===== src/rtl/memory_arbiter.sv =====
// memory_arbiter
// Round-robin arbiter that sequences the shared LC-3 memory through
// memory_control for two requesters (port 0 = fetch, port 1 = data).
// Ports:
//   i_CLK, i_RST_N                 clock, async active-low reset
//   i_Req*/i_RW*/i_Addr*/i_WData*  requester inputs (RW 1 = write)
//   o_Ack0/o_Ack1, o_Err, o_RData  one-cycle completion, timeout flag, read data
//   o_Busy                         high whenever not IDLE
//   o_LD_MAR/o_LD_MDR/o_RW/o_MIO_EN strobes to memory_control
//   o_Bus/o_Bus_EN                 value offered to the CPU bus and its gate
//   i_Mem_Bus/i_Ready              MDR contents and memory ready bit
//
// state | meaning
// ------+---------------------------------------------------------
// IDLE  | waiting for a request; grant and latch on the way out
// MAR   | drive address, load MAR
// MDR   | drive write data, load MDR (writes only)
// READ  | memory enabled for read, wait for ready
// WRITE | memory enabled for write, wait for ready
// DONE  | ack to the latched port with read data
// ERR   | ack to the latched port with error flag (watchdog expired)
module memory_arbiter #(
   parameter int TIMEOUT = 15
) (
   input  logic        i_CLK,
   input  logic        i_RST_N,
   input  logic        i_Req0,
   input  logic        i_Req1,
   input  logic        i_RW0,
   input  logic        i_RW1,
   input  logic [15:0] i_Addr0,
   input  logic [15:0] i_Addr1,
   input  logic [15:0] i_WData0,
   input  logic [15:0] i_WData1,
   output logic        o_Ack0,
   output logic        o_Ack1,
   output logic        o_Err,
   output logic [15:0] o_RData,
   output logic        o_Busy,
   output logic        o_LD_MAR,
   output logic        o_LD_MDR,
   output logic        o_RW,
   output logic        o_MIO_EN,
   output logic [15:0] o_Bus,
   output logic        o_Bus_EN,
   input  logic [15:0] i_Mem_Bus,
   input  logic        i_Ready
);

   typedef enum logic [2:0] {
      S_IDLE  = 3'd0,
      S_MAR   = 3'd1,
      S_MDR   = 3'd2,
      S_READ  = 3'd3,
      S_WRITE = 3'd4,
      S_DONE  = 3'd5,
      S_ERR   = 3'd6
   } state_t;

   localparam logic [7:0] TIMEOUT_CNT = 8'(TIMEOUT);
   localparam logic       WDOG_EN     = (TIMEOUT != 0);

   state_t      state, state_nxt;
   logic        last_grant;
   logic        port_q;
   logic        rw_q;
   logic [15:0] addr_q;
   logic [15:0] wdata_q;
   logic [7:0]  wait_cnt;
   logic        any_req;
   logic        grant;
   logic        timeout_hit;

   assign any_req = i_Req0 | i_Req1;

   // On a tie the port that did not win last time gets the grant.
   assign grant = (i_Req0 && i_Req1) ? ~last_grant : i_Req1;

   // Ready in the same cycle takes priority over the watchdog.
   assign timeout_hit = WDOG_EN && (wait_cnt == TIMEOUT_CNT) && !i_Ready;

   always_ff @(posedge i_CLK or negedge i_RST_N) begin
      if (!i_RST_N) begin
         state      <= S_IDLE;
         last_grant <= 1'b1;
         port_q     <= 1'b0;
         rw_q       <= 1'b0;
         addr_q     <= '0;
         wdata_q    <= '0;
         wait_cnt   <= '0;
      end else begin
         state <= state_nxt;
         if (state == S_IDLE && any_req) begin
            port_q  <= grant;
            rw_q    <= grant ? i_RW1    : i_RW0;
            addr_q  <= grant ? i_Addr1  : i_Addr0;
            wdata_q <= grant ? i_WData1 : i_WData0;
         end
         if (state == S_DONE || state == S_ERR)
            last_grant <= port_q;
         // READ/WRITE are only entered from MAR or MDR, so clearing there
         // gives a fresh count on every entry.
         if (state == S_MAR || state == S_MDR)
            wait_cnt <= '0;
         else if ((state == S_READ || state == S_WRITE) && !i_Ready)
            wait_cnt <= wait_cnt + 8'd1;
      end
   end

   always_comb begin
      state_nxt = state;
      case (state)
         S_IDLE:  if (any_req) state_nxt = S_MAR;
         S_MAR:   state_nxt = rw_q ? S_MDR : S_READ;
         S_MDR:   state_nxt = S_WRITE;
         S_READ,
         S_WRITE: begin
            if (i_Ready)          state_nxt = S_DONE;
            else if (timeout_hit) state_nxt = S_ERR;
         end
         S_DONE,
         S_ERR:   state_nxt = S_IDLE;
         default: state_nxt = S_IDLE;
      endcase
   end

   always_comb begin
      o_Ack0   = 1'b0;
      o_Ack1   = 1'b0;
      o_Err    = 1'b0;
      o_RData  = '0;
      o_Busy   = (state != S_IDLE);
      o_LD_MAR = 1'b0;
      o_LD_MDR = 1'b0;
      o_RW     = 1'b0;
      o_MIO_EN = 1'b0;
      o_Bus    = '0;
      o_Bus_EN = 1'b0;
      case (state)
         S_MAR: begin
            o_Bus    = addr_q;
            o_Bus_EN = 1'b1;
            o_LD_MAR = 1'b1;
         end
         S_MDR: begin
            o_Bus    = wdata_q;
            o_Bus_EN = 1'b1;
            o_LD_MDR = 1'b1;
         end
         S_READ: begin
            o_MIO_EN = 1'b1;
            o_LD_MDR = i_Ready;
         end
         S_WRITE: begin
            o_MIO_EN = 1'b1;
            o_RW     = 1'b1;
         end
         S_DONE: begin
            o_Ack0  = ~port_q;
            o_Ack1  = port_q;
            o_RData = rw_q ? 16'h0000 : i_Mem_Bus;
         end
         S_ERR: begin
            o_Ack0 = ~port_q;
            o_Ack1 = port_q;
            o_Err  = 1'b1;
         end
         default: ;
      endcase
   end

endmodule

===== config.mk =====
export PLATFORM = asap7
export DESIGN_NAME = memory_arbiter
export DESIGN_NICKNAME = d
export VERILOG_FILES = /design/src/rtl/memory_arbiter.sv
export SDC_FILE = /design/constraint.sdc
export NUM_CORES = 1
export LEC_CHECK = 0
export BUFFER_PORTS_ARGS = -buffer_cell BUFx3_ASAP7_75t_R
export CAP_MARGIN = 20
export CORE_ASPECT_RATIO = 1.4
export CORE_MARGIN = 1
export CORE_UTILIZATION = 55
export CORNER = BC
export DETAILED_ROUTE_END_ITERATION = 7
export GPL_TIMING_DRIVEN = 0
export PLACE_DENSITY = 0.88
export SETUP_SLACK_MARGIN = 50.0
export SYNTH_ARGS = -nofsm -noshare
export SYNTH_HDL_FRONTEND = slang
export SYNTH_SLANG_ARGS = --single-unit

===== constraint.sdc =====
# times in ps, capacitances in fF
create_clock -name i_CLK -period 478 [get_ports i_CLK]
set_input_delay 23.9 -clock i_CLK [delete_from_list [all_inputs] [get_ports i_CLK]]
set_output_delay 23.9 -clock i_CLK [all_outputs]
set_load 2 [all_outputs]

==> impl_metrics.json, run 1 <==
{
  "place_congestion": 0.567,
  "p_int_uw": 519,
  "port_buffers": 127,
  "fin_crit_sh": 0.555,
  "r2r-start": "state[1]",
  "drt-total-wl_mm": 1.00,
  "placed_area_sq_um": 57.5,
  "avgViaCountPerCell": 6.24,
  "finalHoldViolations": 0,
  "powerDensity_nw_per_um2": 15100,
  "clk_path_buf_depth": 2,
  "peakVddDrop_mv": 3.49,
  "p_leak_nw": 32.4,
  "netlist_area_sq_um": 42.2,
  "cp_num_buf_inv": 4,
  "r2r_end": "wait_cnt[4]",
  "grt_max_degree": 47,
  "relSlewSlack": 0.627,
  "clkPwrFrac": 0.099,
  "nets": 573,
  "rr_worst_depth": 6,
  "numCtsBuffers": 5,
  "grt_pass1_wl_mm": 1.60,
  "design.die.area_sq_um": 116,
  "cts_resized": 0,
  "crit_top_cell": "BUFx2",
  "synth_seq_cells": 46,
  "ys.flop_type": "DFFASRHQNx1",
  "synth.distinct_cells": 33,
  "synth.avg_cell_area_sq_um": 0.139,
  "worst_setup_path_start_kind": "flip-flop",
  "root_buffer": "BUFx2",
  "whs_ps": 3.81,
  "cts_tree": "built",
  "core-area_sq_um": 75.3,
  "required_ps": 454,
  "drt-initial-drc-count": 86,
  "grt-ovfl-total": 0,
  "netlist_instances": 304,
  "synth_seq_area_share": 0.413,
  "crit_path_cell_trace": "INVx3, OR3x1, BUFx2, BUFx2, OAI22x1, BUFx3",
  "fp-row-count": 38,
  "critPathLaunch": "state[2]",
  "cts_num_sinks": 46,
  "seqPwrFrac": 0.343,
  "switching_share": 0.412,
  "finalMaxSlewViolations": 0,
  "async_flop_share": 1.00,
  "clkLatencyLatePin_ps": 43,
  "worstHoldPathType": "input pin to flip-flop",
  "fin_skew_ps": 4.70,
  "crit_path_end": "o_Bus[7]",
  "arrival_ps": 241,
  "finalSetupTns_ps": 0,
  "max_freq_mhz": 3770,
  "cts_htree_levels": 2,
  "setup_slack_ps": 213,
  "ant_nets": 0,
  "ios": 128,
  "placed_cells": 552,
  "slowest_delay_ps": 65,
  "finalSetupViolCount": 0,
  "grt_use_total": 0.109,
  "drc_errors": 0,
  "drive_above_1_share": 0.476,
  "utilization": 0.778,
  "syn_to_final_growth_pct": 38.8,
  "crit_slowest_cell": "DFFASRHQNx1",
  "die_w_um": 9.41,
  "cp-end-kind": "output port",
  "drt-pass1-iter-count": 4,
  "status": "finished, final reports clean",
  "rsz0062_at_grt": "false",
  "fin_cells": 563,
  "fin_crit_ps": 265,
  "drv_cap": 0,
  "final_common_cell": "BUFx3",
  "fin_area_sq_um": 58.6,
  "crit_fanout": 10,
  "die_h_um": 12.4,
  "wl_per_cell_um": 1.78,
  "first_global_vias": 3423,
  "post-dp-hpwl_um": 819,
  "combPwrFrac": 0.558,
  "p_switching_uw": 364,
  "finalPower_uw": 883,
  "crit_type": "flip-flop to output port",
  "antennaDiodeCount": 0,
  "cp.depth": 6,
  "pre_cts_slack_ps": 264,
  "ys_warn_count": 1,
  "critical-path-top-delay-family": "buffers and inverters",
  "via_count": 3515,
  "cts.reportedPaths.clkPinSlew_ps": 32,
  "tightest_slew_ps": 119,
  "rrSetupSlack_ps": 273,
  "layout_common_cells": "129 x BUFx3, 46 x DFFASRHQNx1, 46 x TIEHIx1",
  "start_util": 0.560
}
how the worst min path moves through the flow:
stage / startpoint / endpoint / depth (start not counted)
finish: i_Addr1[1] / addr_q[1] / 4
global route: i_Addr1[3] / addr_q[3] / 4
CTS: i_RST_N / wait_cnt[2] / 2
detailed placement: i_RST_N / wait_cnt[2] / 1
global placement: addr_q[5] / addr_q[5] / 1
floorplan: i_RST_N / last_grant / 0
worst min-delay path: cells and delay by family:
family	cells	cell delay (ps)
compound gates	2	23
buf+inv	2	14
power by group through the flow:
| stage | Sequential (mW) | Combinational (mW) | Clock, mW |
|---|---|---|---|
| floorplan | 0.299 | 0.357 | 0 |
| global placement | 0.306 | 0.487 | 0 |
| detailed placement | 0.308 | 0.493 | 0 |
| CTS | 0.303 | 0.494 | 0.0879 |
| global route | 0.307 | 0.515 | 0.0921 |
| finish | 0.303 | 0.493 | 0.0874 |
sequential cells by signal (all words and copies together), names as in the netlist:
register,flops
last_grant,1
port_q,1
wdata_q,16
addr_q,16
rw_q,1
wait_cnt,8
state,3
cells by family after synthesis:
group | after synthesis | share of synthesized area
AOI/OAI and AO/OA | 109 | 0.309
and+or+nand+nor | 83 | 0.178
buffers and inverters | 64 | 0.0953
DFF | 46 | 0.413
xor gates and xnor gates | 1 | 0.00380
other | 1 | 0.00104
Yosys cell counts, types with 2 or more instances:
cell	n	area [sq um]
DFFASRHQNx1	46	17.4
INVx1	39	1.71
NAND2x1	38	3.32
AOI21x1	37	4.32
OA211x2	36	4.20
AND2x2	18	1.57
OAI22x1	16	2.33
BUFx2	14	1.02
OAI21x1	8	0.933
OR3x1	8	0.700
OA21x2	6	0.612
AND3x1	5	0.437
BUFx6f	4	0.583
AND3x2	3	0.306
AO21x1	3	0.262
BUFx3	2	0.175
INVx2	2	0.117
NOR2x1	2	0.175
OR3x2	2	0.204
OR4x1	2	0.204
what timing repair did:
| action | in CTS | in global routing |
|---|---|---|
| setup buffers | 0 | 0 |
| hold buffers | 2 | 1 |
| hold endpoints to repair | 46 | 2 |
layer usage:
metal  share of wire  track usage  routed length, um
M4              0.12       0.0377                121
M5             0.071       0.0534                 71
M2              0.31        0.216                312
M3              0.50        0.227                496
M7                 0            0                  0
M6                 0            0                  0
area by class of cell:
| type | instances | area (sq um) |
|---|---|---|
| multi-input combinational | 193 | 20.7 |
| sequential | 46 | 17.4 |
| fill | 398 | 16.8 |
| timing repair buffer | 130 | 11.3 |
| tap | 76 | 2.22 |
| buffer | 21 | 2.04 |
| tie | 46 | 2.01 |
| inverter | 43 | 1.98 |
| clock buffer | 7 | 0.773 |
| clock inverter | 1 | 0.0875 |
(Power assumes the default switching activity.)
==> run 2, diff against run 1 <==
Settings changed: CORE_UTILIZATION 55 to 51, PLACE_DENSITY 0.88 to 0.83.
Clock period 478 ps to 260 ps, I/O delays scaled along.
==> impl_metrics.json, run 2 (synthesized netlist as in run 1, its figures left out) <==
{
  "post-dp-hpwl_um": 826,
  "peakVddDrop_mv": 7.55,
  "required_ps": 247,
  "wl_per_cell_um": 1.76,
  "clk_path_buf_depth": 2,
  "design.die.area_sq_um": 124,
  "drt-initial-drc-count": 77,
  "relSlewSlack": 0.577,
  "powerDensity_nw_per_um2": 28200,
  "p_leak_nw": 39.1,
  "utilization": 0.825,
  "cts_htree_levels": 2,
  "drv_cap": 0,
  "finalMaxSlewViolations": 0,
  "crit_slowest_cell": "DFFASRHQNx1",
  "cts.reportedPaths.clkPinSlew_ps": 34,
  "clkLatencyLatePin_ps": 43,
  "whs_ps": 5.67,
  "avgViaCountPerCell": 5.99,
  "cts_tree": "built",
  "via_count": 3911,
  "ff_latch_area_sq_um": 17.4,
  "arrival_ps": 195,
  "critical-path-top-delay-family": "buffers and inverters",
  "die_w_um": 9.69,
  "layout_common_cells": "145 x BUFx3, 85 x BUFx2, 46 x DFFASRHQNx1, 46 x TIEHIx1, 39 x INVx1",
  "antennaDiodeCount": 0,
  "placed_area_sq_um": 57.6,
  "place_congestion": 0.576,
  "rsz0062_at_grt": "true",
  "start_util": 0.527,
  "finalHoldViolations": 0,
  "final_common_cell": "BUFx3",
  "fin_crit_sh": 0.800,
  "grt-ovfl-total": 0,
  "finalSetupViolCount": 0,
  "fin_skew_ps": 5.35,
  "status": "finished, final reports clean",
  "fin_cells": 653,
  "ios": 128,
  "grt_pass1_wl_mm": 1.82,
  "rrSetupSlack_ps": 55,
  "first_global_vias": 3860,
  "pre_cts_slack_ps": 55.7,
  "numCtsBuffers": 5,
  "fillerInstances": 360,
  "finalSetupTns_ps": 0,
  "drc_errors": 0,
  "worstHoldPathType": "input pin to flip-flop",
  "tightest_slew_ps": 135,
  "placed_cells": 554,
  "cp_num_buf_inv": 5,
  "crit_top_cell": "BUFx6f",
  "cp-end-kind": "output port",
  "fin_crit_ps": 208,
  "largestRegisters": "addr_q: 16 flops, wdata_q: 16 flops, wait_cnt: 8 flops",
  "drt-pass1-iter-count": 4,
  "die_h_um": 12.8,
  "nets": 661,
  "crit_type": "flip-flop to output port",
  "setup_slack_ps": 52.0,
  "finalPower_mw": 1.87,
  "fp-row-count": 39,
  "worst_setup_path_start_kind": "flip-flop",
  "grt_use_total": 0.112,
  "crit_path_cell_trace": "BUFx6f, INVx4, OR3x1, BUFx6f, BUFx6f, OAI22x1, BUFx3",
  "port_buffers": 127,
  "max_freq_mhz": 4810,
  "drt-total-wl_mm": 1.15,
  "fin_area_sq_um": 66.1,
  "root_buffer": "BUFx2",
  "multiInputGateArea_sq_um": 20.8,
  "drive_above_1_share": 0.560,
  "core-area_sq_um": 80.2,
  "grt_max_degree": 42,
  "syn_to_final_growth_pct": 56.7,
  "crit_fanout": 5,
  "ant_nets": 0,
  "cts_num_sinks": 46,
  "slowest_delay_ps": 46
}
==> run 2: cell types whose count changed in the layout (fill, tap and decap cells not counted), sizes merged <==
| cell | change |
|---|---|
| BUF | +87 |
| INV | +1 |
==> run 2: worst paths after layout <==
check / from / end / depth (start not counted)
max: state[0] / o_Bus[5] / 7
min: i_WData0[14] / wdata_q[14] / 5
max reg2reg: state[2] / wdata_q[8] / 8
min reg2reg: addr_q[14] / addr_q[14] / 1
max in group asynchronous: i_RST_N / addr_q[9] / 5
min in group asynchronous: i_RST_N / state[2] / 5
==> run 2: cell type report <==
| cell class | count | area share |
|---|---|---|
| Multi-Input combinational cell | 193 | 0.314 |
| Timing Repair Buffer | 218 | 0.277 |
| Sequential cell | 46 | 0.264 |
| Buffer | 21 | 0.0381 |
| Tap cell | 78 | 0.0344 |
| Tie cell | 46 | 0.0304 |
| Inverter | 43 | 0.0300 |
| Clock buffer | 6 | 0.00904 |
| Clock inverter | 2 | 0.00264 |
==> run 2: power by group <==
group,internal [mW],total [mW],switching [mW]
Clock,0.0582,0.150,0.0920
Combinational,0.637,1.16,0.527
Sequential,0.430,0.553,0.123
==> run 2: timing repair <==
item	in CTS	in global routing
setup endpoints to repair	32	38
hold endpoints to repair	80	0
pin swaps	1	0
cloned	1	1
hold buffers	73	0
gates resized for setup	18	7
setup buffers	7	9
==> run 2: metal layers <==
layer / routed length [um] / up-vias / GRT usage / share of wire
M1: - / 1534 / - / -
M2: 366 / 2058 / 0.216 / 0.32
M3: 627 / 264 / 0.260 / 0.55
M4: 107 / 55 / 0.0330 / 0.093
M5: 49 / 0 / 0.0349 / 0.043
M6: 0 / 0 / 0 / 0
M7: 0 / - / 0 / 0
==> run 2: worst register-to-register path: cells and delay by family, from the launching register on <==
kind | cells | stage delay [ps]
buf+inv | 5 | 85
simple gates | 1 | 26
flops | 1 | 54
compound gates | 2 | 28
==> run 3, diff against run 2 <==
Clock period 260 ps to 210 ps, I/O delays scaled along.
==> impl_metrics.json, run 3 (synthesized netlist as in run 1, its figures left out) <==
{
  "status": "complete, but fails checks",
  "violations": "setup timing",
  "worst_setup_path_start_kind": "flip-flop",
  "die_w_um": 9.69,
  "crit_type": "flip-flop to flip-flop",
  "powerDensity_nw_per_um2": 35700,
  "clk_path_buf_depth": 2,
  "wl_per_cell_um": 2.23,
  "cp-end-kind": "flip-flop",
  "critical-path-top-delay-family": "simple AND/OR/NAND/NOR gates",
  "crit_path_cell_trace": "INVx3, BUFx3, OR3x2, AO21x2, BUFx6f, BUFx3, OR3x1, AND3x2",
  "place_congestion": 0.595,
  "cts_htree_levels": 2,
  "fp-row-count": 39,
  "drv_cap": 0,
  "finalSetupTns_ps": -10.4,
  "syn_to_final_growth_pct": 75.2,
  "die_h_um": 12.8,
  "grt_max_degree": 46,
  "finalMaxSlewViolations": 0,
  "drt-total-wl_mm": 1.52,
  "utilization": 0.923,
  "max_freq_mhz": 4650,
  "cts_num_sinks": 46,
  "ant_nets": 0,
  "avgViaCountPerCell": 6.57,
  "first_global_vias": 4351,
  "start_util": 0.527,
  "core-area_sq_um": 80.2,
  "root_buffer": "BUFx2",
  "grt-ovfl-total": 0,
  "layout_common_cells": "126 x BUFx3, 85 x BUFx2, 55 x BUFx6f",
  "finalSetupViolCount": 4,
  "cts.reportedPaths.clkPinSlew_ps": 30,
  "required_ps": 252,
  "placed_area_sq_um": 58.4,
  "drive_above_1_share": 0.592,
  "cp_num_buf_inv": 4,
  "via_count": 4484,
  "cts_tree": "built",
  "post-dp-hpwl_um": 806,
  "pre_cts_slack_ps": 12.1,
  "port_buffers": 127,
  "grt_use_total": 0.139,
  "final_common_cell": "BUFx3",
  "crit_slowest_cell": "DFFASRHQNx1",
  "drt-initial-drc-count": 105,
  "crit_fanout": 5,
  "drc_errors": 0,
  "numCtsBuffers": 5,
  "largestRegisters": "addr_q: 16 flops, wdata_q: 16 flops, wait_cnt: 8 flops",
  "ios": 128,
  "finalHoldViolations": 0,
  "tightest_slew_ps": 161,
  "crit_top_cell": "BUFx3",
  "fin_crit_ps": 215,
  "design.die.area_sq_um": 124,
  "relSlewSlack": 0.497,
  "drt-pass1-iter-count": 4,
  "setup_slack_ps": -4.88,
  "clkLatencyLatePin_ps": 43,
  "arrival_ps": 257,
  "fin_crit_sh": 1.02,
  "rsz0062_at_grt": "true",
  "fin_skew_ps": 4.07,
  "slowest_delay_ps": 55,
  "nets": 692,
  "fin_area_sq_um": 74.0,
  "worstHoldPathType": "input pin to async pin",
  "p_leak_nw": 49.8,
  "antennaDiodeCount": 0,
  "peakVddDrop_mv": 11.3,
  "grt_pass1_wl_mm": 2.18
}
[run 3: cell types whose count changed in the layout (fill, tap and decap cells not counted), moves of 2 or more]
cell,delta
AND2x2,-17
AND2x4,+17
AND3x1,-2
AND3x4,+2
BUFx12f,+6
BUFx3,-19
BUFx6f,+45
INVx1,-2
INVx4,+2
NAND2x1,-2
NAND2x2,+2
[run 3: report_power, final]
part / internal, mW / total (mW) / switching, mW
combinational: 0.993 / 1.76 / 0.763
clock: 0.0971 / 0.205 / 0.108
sequential: 0.533 / 0.683 / 0.151
[run 3: area by class of cell]
| class | count | area (sq um) |
|---|---|---|
| tie | 46 | 2.01 |
| tap | 78 | 2.27 |
| multi-input combinational | 193 | 22.1 |
| clock buffer | 7 | 0.831 |
| timing repair buffer | 249 | 24.0 |
| buffer | 21 | 3.25 |
| sequential | 46 | 17.4 |
| fill | 230 | 6.18 |
| inverter | 43 | 2.07 |
[run 3: through the flow]
step | hold slack [ps] | cells | total power, mW
4_1_cts | 2.47 | 674 | 2.47
3_3_place_gp | 27.6 | 554 | 1.87
3_5_place_dp | 27.6 | 554 | 1.88
6_report | 2.44 | 683 | 2.64
5_1_grt | 0.722 | 683 | 2.69
2_1_floorplan | -15.3 | 349 | 1.55
[run 3: path summary, 6_finish.rpt]
check | from | end | slack [ps] | cells after the start
max in group asynchronous | i_RST_N | state[1] | 135 | 5
hold / removal | i_RST_N | last_grant | 2 | 5
hold reg to reg | wdata_q[8] | wdata_q[8] | 43 | 1
setup / recovery | state[2] | wait_cnt[7] | -5 | 8
setup reg to reg | state[2] | wait_cnt[7] | -5 | 8
min in group i_CLK | i_WData1[8] | wdata_q[8] | 3 | 5
[run 3: layer usage]
metal,routed length [um],track usage,vias up
M5,74,0.0614,0
M4,188,0.0413,75
M1,-,-,1595
M2,412,0.254,2382
M6,0,0,0
M3,846,0.318,432
M7,0,0,-
[run 3: repair_timing]
item | CTS | global route
pin swaps | 36 | 13
endpoints found under the setup margin | 86 | 87
gates resized for setup | 98 | 17
hold buffers | 73 | 0
setup buffers | 31 | 9
endpoints found under the hold margin | 79 | 0
cloned | 9 | 0
[run 3: worst min-delay path: stages]
cell and delay [ps]:
BUFx2 10, BUFx2 11, BUFx2 12, BUFx3 11
BUFx2 14
